`config.mk`:
```
export PLATFORM = asap7
export DESIGN_NAME = stimuli_seq_ctrl
export DESIGN_NICKNAME = d
export VERILOG_FILES = /design/src/rtl/stimuli_seq_ctrl.sv
export SDC_FILE = /design/constraint.sdc
export NUM_CORES = 1
export LEC_CHECK = 0
export ABC_AREA = 0
export BUFFER_PORTS_ARGS = -buffer_cell BUFx2_ASAP7_75t_R
export CORE_AREA = 1 1 27.2 27.4
export CORNER = BC
export CTS_CLUSTER_DIAMETER = 40
export DETAILED_ROUTE_END_ITERATION = 8
export DIE_AREA = 0 0 28.2 28.4
export PLACE_DENSITY = 0.52
export SYNTH_ARGS = -nofsm -noshare
export SYNTH_HDL_FRONTEND = slang
export SYNTH_SLANG_ARGS = --single-unit
```
`constraint.sdc`:
```
# times in ps, capacitances in fF
create_clock -name clk -period 470 [get_ports clk]
set_input_delay 94 -clock clk [delete_from_list [all_inputs] [get_ports clk]]
set_output_delay 94 -clock clk [all_outputs]
set_load 1 [all_outputs]
```
`src/rtl/stimuli_seq_ctrl.sv`:
```
`default_nettype none
// ============================================================================
// Module  : stimuli_seq_ctrl
// Brief   : Loads a host word stream into the stimuli RAM, then replays it to
//           the DUT driver as a valid/ready stream (one-shot or looped).
// Revision: 1.0  initial release
// ============================================================================
module stimuli_seq_ctrl #(
  parameter int DATA_W = 64,
  parameter int ADDR_W = 13,
  parameter int DEPTH  = 8192
) (
  input  logic              clk,
  input  logic              rst_n,
  input  logic              i_load_start,
  input  logic              i_play_start,
  input  logic              i_loop_en,
  input  logic              i_abort,
  input  logic              i_ld_valid,
  input  logic [DATA_W-1:0] i_ld_data,
  input  logic              i_ld_last,
  output logic              o_ld_ready,
  output logic              o_ram_wen,
  output logic [ADDR_W-1:0] o_ram_wraddr,
  output logic [DATA_W-1:0] o_ram_din,
  output logic [ADDR_W-1:0] o_ram_rdaddr,
  input  logic [DATA_W-1:0] i_ram_dout,
  output logic              o_st_valid,
  output logic [DATA_W-1:0] o_st_data,
  input  logic              i_st_ready,
  output logic [ADDR_W:0]   o_stored_len,
  output logic [15:0]       o_pass_cnt,
  output logic              o_busy,
  output logic              o_done,
  output logic              o_err_ovf,
  output logic              o_err_empty
);

  localparam logic [ADDR_W:0] c_DEPTH = (ADDR_W+1)'(DEPTH);
  localparam logic [ADDR_W:0] c_ONE   = (ADDR_W+1)'(1);
  localparam logic [15:0]     c_PASS_MAX = 16'hFFFF;

  typedef enum logic [1:0] {
    S_IDLE = 2'd0,
    S_LOAD = 2'd1,
    S_PLAY = 2'd2,
    S_DONE = 2'd3
  } state_t;

  state_t            r_state;
  logic [ADDR_W:0]   r_len;
  logic [ADDR_W:0]   r_rd_ptr;
  logic [15:0]       r_pass;
  logic              r_loop;
  logic              r_inflight;
  logic              r_done;
  logic              r_err_ovf;
  logic              r_err_empty;
  logic              r_wen;
  logic [ADDR_W-1:0] r_wraddr;
  logic [DATA_W-1:0] r_din;
  logic [ADDR_W-1:0] r_rdaddr;
  logic [DATA_W-1:0] r_fifo0;
  logic [DATA_W-1:0] r_fifo1;
  logic              r_fwp;
  logic              r_frp;
  logic [1:0]        r_fcnt;

  logic              w_in_play;
  logic              w_pop;
  logic              w_wrap;
  logic [ADDR_W:0]   w_rd_idx;
  logic [2:0]        w_occ_sum;
  logic              w_issue;
  logic              w_play_end;
  logic [ADDR_W:0]   w_len_inc;

  assign w_in_play = (r_state == S_PLAY);
  assign w_pop     = (r_fcnt != 2'd0) & i_st_ready;
  // Looping restarts from address 0 in the same cycle the pass ends.
  assign w_wrap    = w_in_play & r_loop & (r_rd_ptr == r_len);
  assign w_rd_idx  = w_wrap ? '0 : r_rd_ptr;
  // Occupancy after this edge: the in-flight word lands, a popped word leaves.
  assign w_occ_sum = {1'b0, r_fcnt} + {2'b00, r_inflight} - {2'b00, w_pop};
  assign w_issue   = w_in_play & (w_rd_idx < r_len) & (w_occ_sum < 3'd2);
  assign w_play_end = w_in_play & ~r_loop & (r_rd_ptr == r_len) & (w_occ_sum == 3'd0);
  assign w_len_inc = r_len + c_ONE;

  always_ff @(posedge clk or negedge rst_n) begin
    if (!rst_n) begin
      r_state     <= S_IDLE;
      r_len       <= '0;
      r_rd_ptr    <= '0;
      r_pass      <= '0;
      r_loop      <= 1'b0;
      r_inflight  <= 1'b0;
      r_done      <= 1'b0;
      r_err_ovf   <= 1'b0;
      r_err_empty <= 1'b0;
      r_wen       <= 1'b0;
      r_wraddr    <= '0;
      r_din       <= '0;
      r_rdaddr    <= '0;
      r_fifo0     <= '0;
      r_fifo1     <= '0;
      r_fwp       <= 1'b0;
      r_frp       <= 1'b0;
      r_fcnt      <= 2'd0;
    end else begin
      r_wen  <= 1'b0;
      r_done <= 1'b0;
      if (i_abort) begin
        r_state    <= S_IDLE;
        r_fcnt     <= 2'd0;
        r_fwp      <= 1'b0;
        r_frp      <= 1'b0;
        r_inflight <= 1'b0;
      end else begin
        case (r_state)
          S_IDLE: begin
            if (i_load_start) begin
              r_state     <= S_LOAD;
              r_len       <= '0;
              r_err_ovf   <= 1'b0;
              r_err_empty <= 1'b0;
            end else if (i_play_start) begin
              if (r_len != '0) begin
                r_state    <= S_PLAY;
                r_rd_ptr   <= '0;
                r_pass     <= '0;
                r_loop     <= i_loop_en;
                r_fwp      <= 1'b0;
                r_frp      <= 1'b0;
                r_fcnt     <= 2'd0;
                r_inflight <= 1'b0;
              end else begin
                r_err_empty <= 1'b1;
              end
            end
          end

          S_LOAD: begin
            if (i_ld_valid) begin
              r_wen    <= 1'b1;
              r_wraddr <= r_len[ADDR_W-1:0];
              r_din    <= i_ld_data;
              r_len    <= w_len_inc;
              if (i_ld_last) begin
                r_state <= S_IDLE;
              end else if (w_len_inc == c_DEPTH) begin
                r_err_ovf <= 1'b1;
                r_state   <= S_IDLE;
              end
            end
          end

          S_PLAY: begin
            if (r_inflight) begin
              if (r_fwp) r_fifo1 <= i_ram_dout;
              else       r_fifo0 <= i_ram_dout;
              r_fwp <= ~r_fwp;
            end
            if (w_pop) r_frp <= ~r_frp;
            r_fcnt     <= w_occ_sum[1:0];
            r_inflight <= w_issue;
            if (w_issue) begin
              r_rdaddr <= w_rd_idx[ADDR_W-1:0];
              r_rd_ptr <= w_rd_idx + c_ONE;
            end else if (w_wrap) begin
              r_rd_ptr <= '0;
            end
            if ((w_wrap || w_play_end) && (r_pass != c_PASS_MAX)) begin
              r_pass <= r_pass + 16'd1;
            end
            if (w_play_end) begin
              r_state <= S_DONE;
              r_done  <= 1'b1;
            end
          end

          S_DONE: begin
            r_state <= S_IDLE;
          end

          default: begin
            r_state <= S_IDLE;
          end
        endcase
      end
    end
  end

  assign o_ld_ready   = (r_state == S_LOAD);
  assign o_busy       = (r_state != S_IDLE);
  assign o_ram_wen    = r_wen;
  assign o_ram_wraddr = r_wraddr;
  assign o_ram_din    = r_din;
  assign o_ram_rdaddr = r_rdaddr;
  assign o_st_valid   = (r_fcnt != 2'd0);
  assign o_st_data    = r_frp ? r_fifo1 : r_fifo0;
  assign o_stored_len = r_len;
  assign o_pass_cnt   = r_pass;
  assign o_done       = r_done;
  assign o_err_ovf    = r_err_ovf;
  assign o_err_empty  = r_err_empty;

endmodule
`default_nettype wire

```
==> summary.txt, run 1 <==
Timing
  • Hold Fails Final Rpt: 0
  • Fmax: 2468 MHz
  • Final worst-path cycle share: 86.20%
  • Max Slew Vio Count: 0
  • Setup TNS: 0 ps
  • Hold Slack: 33.55 ps
  • Final clock skew: 6.367 ps
  • Endpoints failing setup: 0
  • Worst-Margin Slew: around 220 ps
  • Slew margin rel.: approximately 30%
  • RSZ-0062 raised after global routing: no
  • Fin crit period: between 400 and 500 ps

CTS
  • Post-CTS Hold Fix Bufs: 0
  • CTS sink count: approximately 270
  • Root buf cell: BUFx8
  • Clk slew on worst S/H paths: around 14 ps
  • Worst skew pair latency: approximately 68 ps
  • H-tree Lvls: 1
  • Post-CTS repair timing setup buffer count: 0
  • TritonCTS clock tree: done
  • Clk buf depth: 3
  • Total CTS buffers: 17
  • Number of gates resized after CTS: 0

Yosys
  • Seq/Total Area, Yosys: 51.10%
  • Yosys reg bits: 274
  • Most common cell in the netlist: DFFASRHQNx1
  • Syn_area_per_cell: 0.1397 sq um
  • Cells after Synth: 1455
  • Synth async-reset ratio: 100.0%
  • Netlist cell types: 43
  • Synth warnings: 1
  • Mapped Area: 203.3 sq um
  • Commonest cells in the netlist: DFFASRHQNx1, AO21x1, INVx1
  • Top post-synthesis cells by area: DFFASRHQNx1, AO21x1, NOR2x1
  • Predominant post-synthesis flop cell: DFFASRHQNx1
  • Largest area contributor in the netlist: DFFASRHQNx1
  • Synth top area share: 51.10%

Drt
  • WL final: around 5000 um
  • TritonRoute pass-1 iters: 3
  • Vias per inst: 6.475
  • Average wire per standard cell: 2.219 um
  • Residual DRC: 0
  • Vias: approximately 15000
  • 1st-iter DRT viols: 385
  • DRT antenna net count: 0

Finish
  • Fraction of layout instances using a drive strength above 1: 30.93%
  • Synth-to-layout area growth: 22.24%
  • Register area: between 100 and 150 sq um
  • Ant. Diodes: 0
  • Fill cells: 3377
  • Multi-input logic area: 82.36 sq um
  • Layout Nets: about 2100

Setup path
  • Worst path required time: 523 ps
  • Worst r2r path cells: 13
  • FF-to-FF Start: r_rd_ptr[0]
  • Arrival time at the worst endpoint: 458 ps
  • CP Class: register to register
  • Reg-to-reg endpoint: r_rd_ptr[3]
  • CP endpoint kind: register
  • CP startpoint: r_rd_ptr[0]
  • Worst setup SP type: register
  • Crit Path Max Fanout: 21
  • R2R Setup Slk: around 65 ps

Job
  • Max_cap viols: 0

Place
  • Port-buffer cells: 327
  • HPWL Detailed: around 3700 um
  • Routability Congestion: ~0.57

Floorplanning
  • Initial Util: ~30%
  • Core area: 684.5 sq um
  • Num ports: 328
  • Die area: 800.9 sq um
  • Die height: 28.40 um
  • Chip Width: 28.20 um
  • Row Count: between 90 and 100

Global routing
  • First-pass GRT wire length: about 7700 um
  • Remaining Overflow, GRT: 0
  • Vias in the first global route: 13710
  • Global-route usage over all layers: 7.375%
  • Largest net degree at the start of global routing: 100

Pwr
  • Leakage: 134.6 nW
  • Cell Pwr Density: 12150 nW/um^2
  • Max VDD drop: 3.466 mV

Hold path
  • Worst Hold Class: input pin to async pin

Run status
  • Status: completed
flip-flops by register name, indices dropped and copies added (netlist names):
name	count
o_done	1
o_err_empty	1
r_loop	1
r_rd_ptr	14
o_pass_cnt	16
r_fcnt	2
r_frp	1
r_fifo1	64
o_ram_wen	1
o_ram_rdaddr	13
o_ram_wraddr	13
o_stored_len	14
o_ram_din	64
r_state	2
o_err_ovf	1
r_inflight	1
r_fifo0	64
r_fwp	1
per-stage QoR:
| step | setup slack, ps | util (%) | total power [mW] | cell area (sq um) | std cells |
|---|---|---|---|---|---|
| after floorplan | 109.3 | - | 1.976 | 215.2 | 1728 |
| after global placement | 78.86 | 35.34 | 2.349 | 241.9 | 2235 |
| after detailed placement | 77.32 | 35.34 | 2.354 | 241.9 | 2235 |
| after CTS | 72.72 | 36.30 | 3.053 | 248.5 | 2264 |
| after global routing | 56.81 | 36.30 | 3.137 | 248.5 | 2264 |
| final | 64.84 | 36.30 | 3.020 | 248.5 | 2264 |
cell families after synthesis:
family / count (synthesis) / synth area share, %
compound gates: 414 / 20.00
xor+xnor: 10 / 0.7890
fa+ha+maj: 3 / 0.1937
buf+inv: 311 / 8.421
flops: 274 / 51.10
other cells: 1 / 0.02152
simple gates: 442 / 19.48
worst max path at each step:
stage | to | slack [ps] | cells past startpoint
finish | r_rd_ptr[3] | 65 | 13
floorplan | o_pass_cnt[0] | 109 | 12
CTS | r_rd_ptr[3] | 73 | 13
global placement | r_rd_ptr[3] | 79 | 13
global route | o_pass_cnt[3] | 57 | 12
detailed placement | r_rd_ptr[3] | 77 | 13
area by class of cell:
type / instances / area share (%)
clock buffer: 26 / 2.517
clock inverter: 3 / 0.1291
inverter: 220 / 3.925
multi-input combinational: 869 / 33.15
sequential: 274 / 41.80
tap: 243 / 2.852
tie: 274 / 4.823
timing repair buffer: 355 / 10.81
critical path: stages, from the launching register on:
cell	delay (ps)
DFFASRHQNx1	64
INVx1	16
AO22x1	22
OR4x1	29
NOR3x1	31
AND2x4	32
AO221x1	34
OA31x2	21
OA211x2	20
OAI21x1	19
BUFx3	25
OR3x1	26
XNOR2x2	22
AO32x1	17
report_power, final:
part           internal, mW  switching [mW]
combinational         0.574           0.478
sequential             1.12           0.154
clock                 0.372           0.321
total                  2.07           0.953
cells in the final DEF, fill, tap and decap left out, types with 4 or more instances in the layout:
cell type	n
BUFx6f	9
OR4x1	14
BUFx2	331
NAND2x1	104
OR2x2	18
DFFASRHQNx1	274
OAI22x1	6
AOI21x1	14
TIEHIx1	274
XNOR2x2	8
AND5x1	5
OA211x2	4
NOR2x1	147
INVx1	212
OAI21x1	27
BUFx3	19
AND3x1	13
AND4x1	9
AO32x1	6
INVx2	7
BUFx16f	14
OR3x1	41
BUFx8	4
AO21x1	235
AND2x4	4
AND2x2	80
AO22x1	4
OA21x2	107
layer usage:
layer | GRT usage (%) | wire [um] | vias up
M1 | - | - | 5487
M2 | 17.80 | 2040 | 8177
M3 | 13.75 | 2204 | 782
M4 | 2.710 | 509 | 213
M5 | 2.130 | 268 | 0
M6 | 0 | 0 | 0
M7 | 0 | 0 | -
Note: power is estimated with default switching activity, not from simulation.
==> run 2: changes to the inputs <==
--- a/config.mk
+++ b/config.mk
@@ -13,6 +13,7 @@
 export DETAILED_ROUTE_END_ITERATION = 8
 export DIE_AREA = 0 0 28.2 28.4
 export PLACE_DENSITY = 0.52
+export REMOVE_ABC_BUFFERS = 1
 export SYNTH_ARGS = -nofsm -noshare
 export SYNTH_HDL_FRONTEND = slang
 export SYNTH_SLANG_ARGS = --single-unit
==> summary.txt, run 2 (synthesized netlist as in run 1, its figures left out) <==
Drt
  • M2 Wirelength: 2026 um (-0.69%)
  • M3 wire length: 2286 um (+3.7%)
  • Vias per inst: 6.494 (+0.30%)
  • WL final: 5097 um (+1.5%)
  • DRT antenna net count: 0 (unchanged)
  • M4 wire len: 561 um (+10%)
  • Residual DRC: 0 (unchanged)
  • Average wire per standard cell: 2.255 um (+1.7%)
  • TritonRoute pass-1 iters: 5 (+2)
  • 1st-iter DRT viols: 300 (-22%)
  • Vias: 14680 (+0.12%)

Timing
  • Hold Fails Final Rpt: 0 (unchanged)
  • Max Slew Vio Count: 0 (unchanged)
  • RSZ-0062 raised after global routing: no
  • Fmax: 2371 MHz (-3.9%)
  • Slew margin rel.: 24.07% (-5.8 points)
  • Endpoints failing setup: 0 (unchanged)
  • Fin crit period: 421.8 ps (+16.65 ps)
  • Setup TNS: 0 ps (unchanged)
  • Worst-Margin Slew: 243.0 ps (+18.59 ps)
  • Final clock skew: 6.821 ps (+0.4540 ps)
  • Hold Slack: 33.93 ps (+0.3793 ps)
  • Final worst-path cycle share: 89.75% (+3.5 points)

CTS
  • H-tree Lvls: 1 (unchanged)
  • Clk slew on worst S/H paths: 14 ps (about the same)
  • Root buf cell: BUFx8
  • Clk buf depth: 3 (unchanged)
  • TritonCTS clock tree: done
  • CTS sink count: 274 (unchanged)
  • Total CTS buffers: 17 (unchanged)
  • Number of gates resized after CTS: 0 (unchanged)
  • Worst skew pair latency: 67 ps (about the same)
  • Post-CTS repair timing setup buffer count: 0 (unchanged)
  • Post-CTS Hold Fix Bufs: 0 (unchanged)

Global routing
  • First-pass GRT wire length: 7697 um (+0.22%)
  • Vias in the first global route: 13510 (-1.4%)
  • Largest net degree at the start of global routing: 77 (-23%)
  • Remaining Overflow, GRT: 0 (unchanged)
  • Global-route usage over all layers: 7.435% (+0.061 points)

Finish
  • Fill cells: 3426 (+1.5%)
  • Design area: 248.3 sq um (about the same)
  • Ant. Diodes: 0 (unchanged)
  • Synth-to-layout area growth: 22.13% (about the same)
  • Multi-input logic area: 82.36 sq um (unchanged)
  • Fraction of layout instances using a drive strength above 1: 30.79% (-0.14 points)
  • Commonest non-fill, non-tap cell in the layout: BUFx2
  • Layout Nets: 2144 (-0.19%)
  • Register area: 103.9 sq um (unchanged)
  • Fin cells: 2260 (-0.18%)
  • Commonest cells after routing, fill and taps aside: BUFx2, DFFASRHQNx1, TIEHIx1, AO21x1, INVx1

Floorplanning
  • Core area: 684.5 sq um (unchanged)
  • Initial Util: 29.70% (unchanged)
  • Num ports: 328 (unchanged)
  • Die area: 800.9 sq um (unchanged)
  • Chip Width: 28.20 um (unchanged)
  • Die height: 28.40 um (unchanged)
  • Row Count: 97 (unchanged)

Setup path
  • Most frequent CP cell: OR4x1
  • R2R Setup Slk: 48 ps (-17 ps)
  • FF-to-FF Start: r_rd_ptr[0]
  • Reg-to-reg endpoint: o_ram_rdaddr[5]
  • CP endpoint kind: register
  • Arrival time at the worst endpoint: 472 ps (+15 ps)
  • Worst setup SP type: register
  • Crit Path Max Fanout: 21 (unchanged)
  • Worst r2r path cells: 12 (-1)
  • Worst path required time: 521 ps (-2 ps)
  • CP cell instances: INVx1 -> AO22x1 -> OR4x1 -> NOR3x1 -> AND2x4 -> OA21x2 -> OR4x1 -> OR4x1 -> OAI21x1 -> NOR2x1 -> BUFx3 -> OAI21x1
  • Critical path's largest stage delay: 65 ps (about the same)
  • CP max stage cell: DFFASRHQNx1
  • CP Class: register to register

Pwr
  • Max VDD drop: 3.940 mV (+14%)
  • Leakage: 134.2 nW (-0.29%)
  • Power Total: 3.034 mW (+0.47%)
  • Cell Pwr Density: 12220 nW/um^2 (+0.55%)

Job
  • Max_cap viols: 0 (unchanged)

Place
  • Routability Congestion: 0.5780 (+2.2%)
  • HPWL Detailed: 3703 um (+1.2%)
  • Port-buffer cells: 327 (unchanged)
  • Placed inst area: 241.4 sq um (-0.19%)
  • Placed Cells: 2231 (-0.18%)

Run status
  • Status: completed

Hold path
  • Worst Hold Class: input pin to async pin
[run 2: cell types whose count changed in the layout (fill, tap and decap cells not counted), moves of 2 or more]
| cell | change |
|---|---|
| BUFx3 | -2 |
| BUFx2 | -4 |
| INVx3 | +2 |
| BUFx6f | -2 |
| INVx4 | +3 |
[run 2: area by class of cell]
class	instances	area share (%)
Sequential cell	274	41.84
Multi-Input combinational cell	869	33.17
Timing Repair Buffer	351	10.63
Tie cell	274	4.827
Inverter	220	3.929
Tap cell	243	2.854
Clock buffer	22	2.425
Clock inverter	7	0.3230
[run 2: how the worst max path moves through the flow]
stage | depth (start not counted) | to | slack, ps | from
4_1_cts | 12 | o_ram_rdaddr[5] | 51 | r_rd_ptr[0]
6_report | 12 | o_ram_rdaddr[5] | 48 | r_rd_ptr[0]
3_5_place_dp | 12 | o_ram_rdaddr[7] | 54 | r_rd_ptr[0]
3_3_place_gp | 12 | o_ram_rdaddr[4] | 57 | r_rd_ptr[0]
2_1_floorplan | 6 | o_stored_len[2] | -69 | r_state[0]
5_1_grt | 12 | o_ram_rdaddr[5] | 35 | r_rd_ptr[0]
[run 2: per-stage QoR]
stage	worst slack, ps	utilization (%)
6_report	48.19	36.27
5_1_grt	35.03	36.27
4_1_cts	51.43	36.27
3_5_place_dp	54.00	35.27
3_3_place_gp	56.75	35.27
2_1_floorplan	-69.22	-
[run 2: layer usage]
layer	part of all wire, %	GRT usage (%)	up-vias
M7	0	0	-
M6	0	0	0
M5	4.3	1.864	2
M4	11	3.146	187
M3	45	14.05	777
M2	40	17.60	8232
M1	-	-	5479
[run 2: power by group]
group          internal [mW]  switching [mW]  total (mW)  leakage, nW
Clock                  0.369           0.330       0.699         6.42
Combinational          0.572           0.488        1.06         95.2
Sequential              1.12           0.153        1.27         32.6
Total                   2.06           0.971        3.03          134
[run 2: worst max-delay path, delay by kind of cell (launching register included)]
family,cells,cell delay (ps)
buf+inv,2,48
compound gates,4,93
flops,1,65
simple gates,6,192
==> run 3: changes to the inputs <==
--- a/config.mk
+++ b/config.mk
@@ -12,7 +12,8 @@
 export CTS_CLUSTER_DIAMETER = 40
 export DETAILED_ROUTE_END_ITERATION = 8
 export DIE_AREA = 0 0 28.2 28.4
-export PLACE_DENSITY = 0.52
+export PLACE_DENSITY = 0.54
+export RECOVER_POWER = 100
 export REMOVE_ABC_BUFFERS = 1
 export SYNTH_ARGS = -nofsm -noshare
 export SYNTH_HDL_FRONTEND = slang
==> constraint.sdc (replaced) <==
# times in ps, capacitances in fF
create_clock -name clk -period 340 [get_ports clk]
set_input_delay 68 -clock clk [delete_from_list [all_inputs] [get_ports clk]]
set_output_delay 68 -clock clk [all_outputs]
set_load 1 [all_outputs]
==> summary.txt, run 3 (synthesized netlist as in run 1, its figures left out) <==
Run status
  • Status: complete, but fails checks
  • Failing checks: negative setup slack

Drt
  • Vias: 15050 (+2.5%)
  • Average wire per standard cell: 2.202 um (-2.4%)
  • Vias per inst: 6.369 (-1.9%)
  • TritonRoute pass-1 iters: 7 (+2)
  • 1st-iter DRT viols: 360 (+20%)
  • WL final: 5203 um (+2.1%)
  • Residual DRC: 0 (unchanged)
  • DRT antenna net count: 0 (unchanged)

Floorplanning
  • Die height: 28.40 um (unchanged)
  • Chip Width: 28.20 um (unchanged)
  • Initial Util: 29.70% (unchanged)
  • Row Count: 97 (unchanged)
  • Die area: 800.9 sq um (unchanged)
  • Core area: 684.5 sq um (unchanged)
  • Num ports: 328 (unchanged)

CTS
  • Clk buf depth: 3 (unchanged)
  • TritonCTS clock tree: done
  • Root buf cell: BUFx8
  • Clk slew on worst S/H paths: 15 ps (about the same)
  • CTS sink count: 274 (unchanged)
  • H-tree Lvls: 1 (unchanged)
  • Total CTS buffers: 17 (unchanged)
  • Post-CTS Hold Fix Bufs: 0 (unchanged)
  • Worst skew pair latency: 66 ps (about the same)

Finish
  • Design area: 256.0 sq um (+3.1%)
  • Layout Nets: 2247 (+4.8%)
  • Commonest non-fill, non-tap cell in the layout: BUFx2
  • Fin cells: 2363 (+4.6%)
  • Fraction of layout instances using a drive strength above 1: 34.20% (+3.4 points)
  • Ant. Diodes: 0 (unchanged)
  • Commonest cells after routing, fill and taps aside: BUFx2, DFFASRHQNx1, TIEHIx1, AO21x1, INVx1
  • Synth-to-layout area growth: 25.95%

Timing
  • Hold Fails Final Rpt: 0 (unchanged)
  • Endpoints failing setup: 2 (+2)
  • Fmax: 2930 MHz (+24%)
  • Slew margin rel.: 30.75% (+6.7 points)
  • Worst-Margin Slew: 221.6 ps (-21.39 ps)
  • Final clock skew: 6.801 ps (-0.02018 ps)
  • Worst setup margin: -1.245 ps (-49.44 ps)
  • Setup TNS: -2.454 ps (-2.454 ps)
  • RSZ-0062 raised after global routing: yes
  • Max Slew Vio Count: 0 (unchanged)
  • Fin crit period: 341.2 ps (-80.56 ps)
  • Final worst-path cycle share: 100.4% (+11 points)

Hold path
  • Worst Hold Class: input pin to register

Setup path
  • Crit Path Max Fanout: 5 (-76%)
  • CP endpoint kind: register
  • Worst path required time: 389 ps (-131 ps)
  • Worst setup SP type: register
  • CP Class: register to register
  • Arrival time at the worst endpoint: 391 ps (-82 ps)

Pwr
  • Register share of total power: 41.2% (-0.8 points)
  • Power Total: 4.221 mW (+39%)
  • Switching share of power: 32.21% (+0.20 points)
  • Max VDD drop: 4.446 mV (+13%)
  • Cell Pwr Density: 16490 nW/um^2 (+35%)
  • Leakage: 145.8 nW (+8.6%)
  • Combinational share of power: 37.0% (+2.0 points)
  • Clock power share: 21.7% (-1.3 points)
  • Switching pwr: 1.360 mW (+40%)
  • Internal power: 2.861 mW (+39%)

Place
  • HPWL Detailed: 3911 um (+5.6%)
  • Placed Cells: 2312 (+3.6%)
  • Placed inst area: 249.1 sq um (+3.2%)
  • Port-buffer cells: 327 (unchanged)
  • Dpl ws: -1.093 ps (-55.09 ps)
  • Routability Congestion: 0.6038 (+4.5%)

Job
  • Max_cap viols: 0 (unchanged)

Global routing
  • Global-route usage over all layers: 7.599% (+0.16 points)
  • First-pass GRT wire length: 7847 um (+1.9%)
  • Vias in the first global route: 13850 (+2.5%)
  • Remaining Overflow, GRT: 0 (unchanged)
  • Largest net degree at the start of global routing: 62 (-19%)
## run 3: changes by cell type in the layout (fill, tap and decap cells not counted), moves of 2 or more
cell    previous run  this run
INVx5              0         3
BUFx12             4         1
BUFx2            327       374
BUFx3             17        75
AND2x2            80        82
AND2x4             4         2
## run 3: layout make-up
class                      instances  area [sq um]
fill                            3412         428.5
tie                              274         11.98
tap                              243         7.086
inverter                         220         9.739
clock buffer                      21         5.468
clock inverter                     8        0.6998
multi-input combinational        869         82.41
sequential                       274         103.9
timing repair buffer             454         34.77
## run 3: final timing paths
kind                                   endpoint  depth (start not counted)  slack (ps)             from
worst max-delay path                r_rd_ptr[3]                         13          -1  o_stored_len[7]
worst min-delay path                r_fifo1[52]                          2          13   i_ram_dout[52]
worst max register to register      r_rd_ptr[3]                         13          -1  o_stored_len[7]
worst min register to register  o_ram_rdaddr[4]                          1          39  o_ram_rdaddr[4]
max in group asynchronous           r_fifo1[60]                          2         147            rst_n
min in group asynchronous           r_fifo0[21]                          1          30            rst_n
## run 3: layer usage
metal / vias up / part of all wire (%) / global-route usage, % / wire (um)
M1: 5685 / - / - / -
M2: 8341 / 40 / 18.36 / 2078
M3: 850 / 44 / 14.05 / 2283
M4: 168 / 12 / 3.338 / 631
M5: 4 / 3.9 / 1.669 / 201
M6: 2 / 0 / 0 / 0
M7: - / 0.15 / 0.1122 / 8
## run 3: power groups by stage
stage | Sequential [mW] | Combinational [mW] | Clock [mW]
finish | 1.74 | 1.56 | 0.918
global route | 1.76 | 1.65 | 0.976
CTS | 1.74 | 1.57 | 0.941
detailed placement | 1.77 | 1.55 | 0
global placement | 1.77 | 1.55 | 0
floorplan | 1.76 | 0.948 | 0
## run 3: worst max-delay path, stage by stage (launching register included)
cell	delay [ps]
DFFASRHQNx1	49
BUFx3	19
AOI22x1	12
AND5x1	31
AND4x2	34
AO21x1	19
AO221x1	23
OA31x2	20
OA211x2	20
OAI21x1	15
BUFx3	19
OR3x1	23
XNOR2x2	22
AO32x1	18
## run 3: timing repair
action | in CTS | in global routing
gates resized for setup | 1 | 6
pin swaps | 7 | 16
setup buffers | 5 | 16
endpoints found under the hold margin | 0 | 0
setup endpoints to repair | 6 | 34
gates cloned | 0 | 1
## run 3: metrics by stage
step                      hold slack, ps  utilization, %
after floorplan                    36.87               -
after global placement             38.55           36.39
after detailed placement           38.64           36.39
after CTS                          9.103           37.37
after global routing               9.077           37.40
final                              13.41           37.40
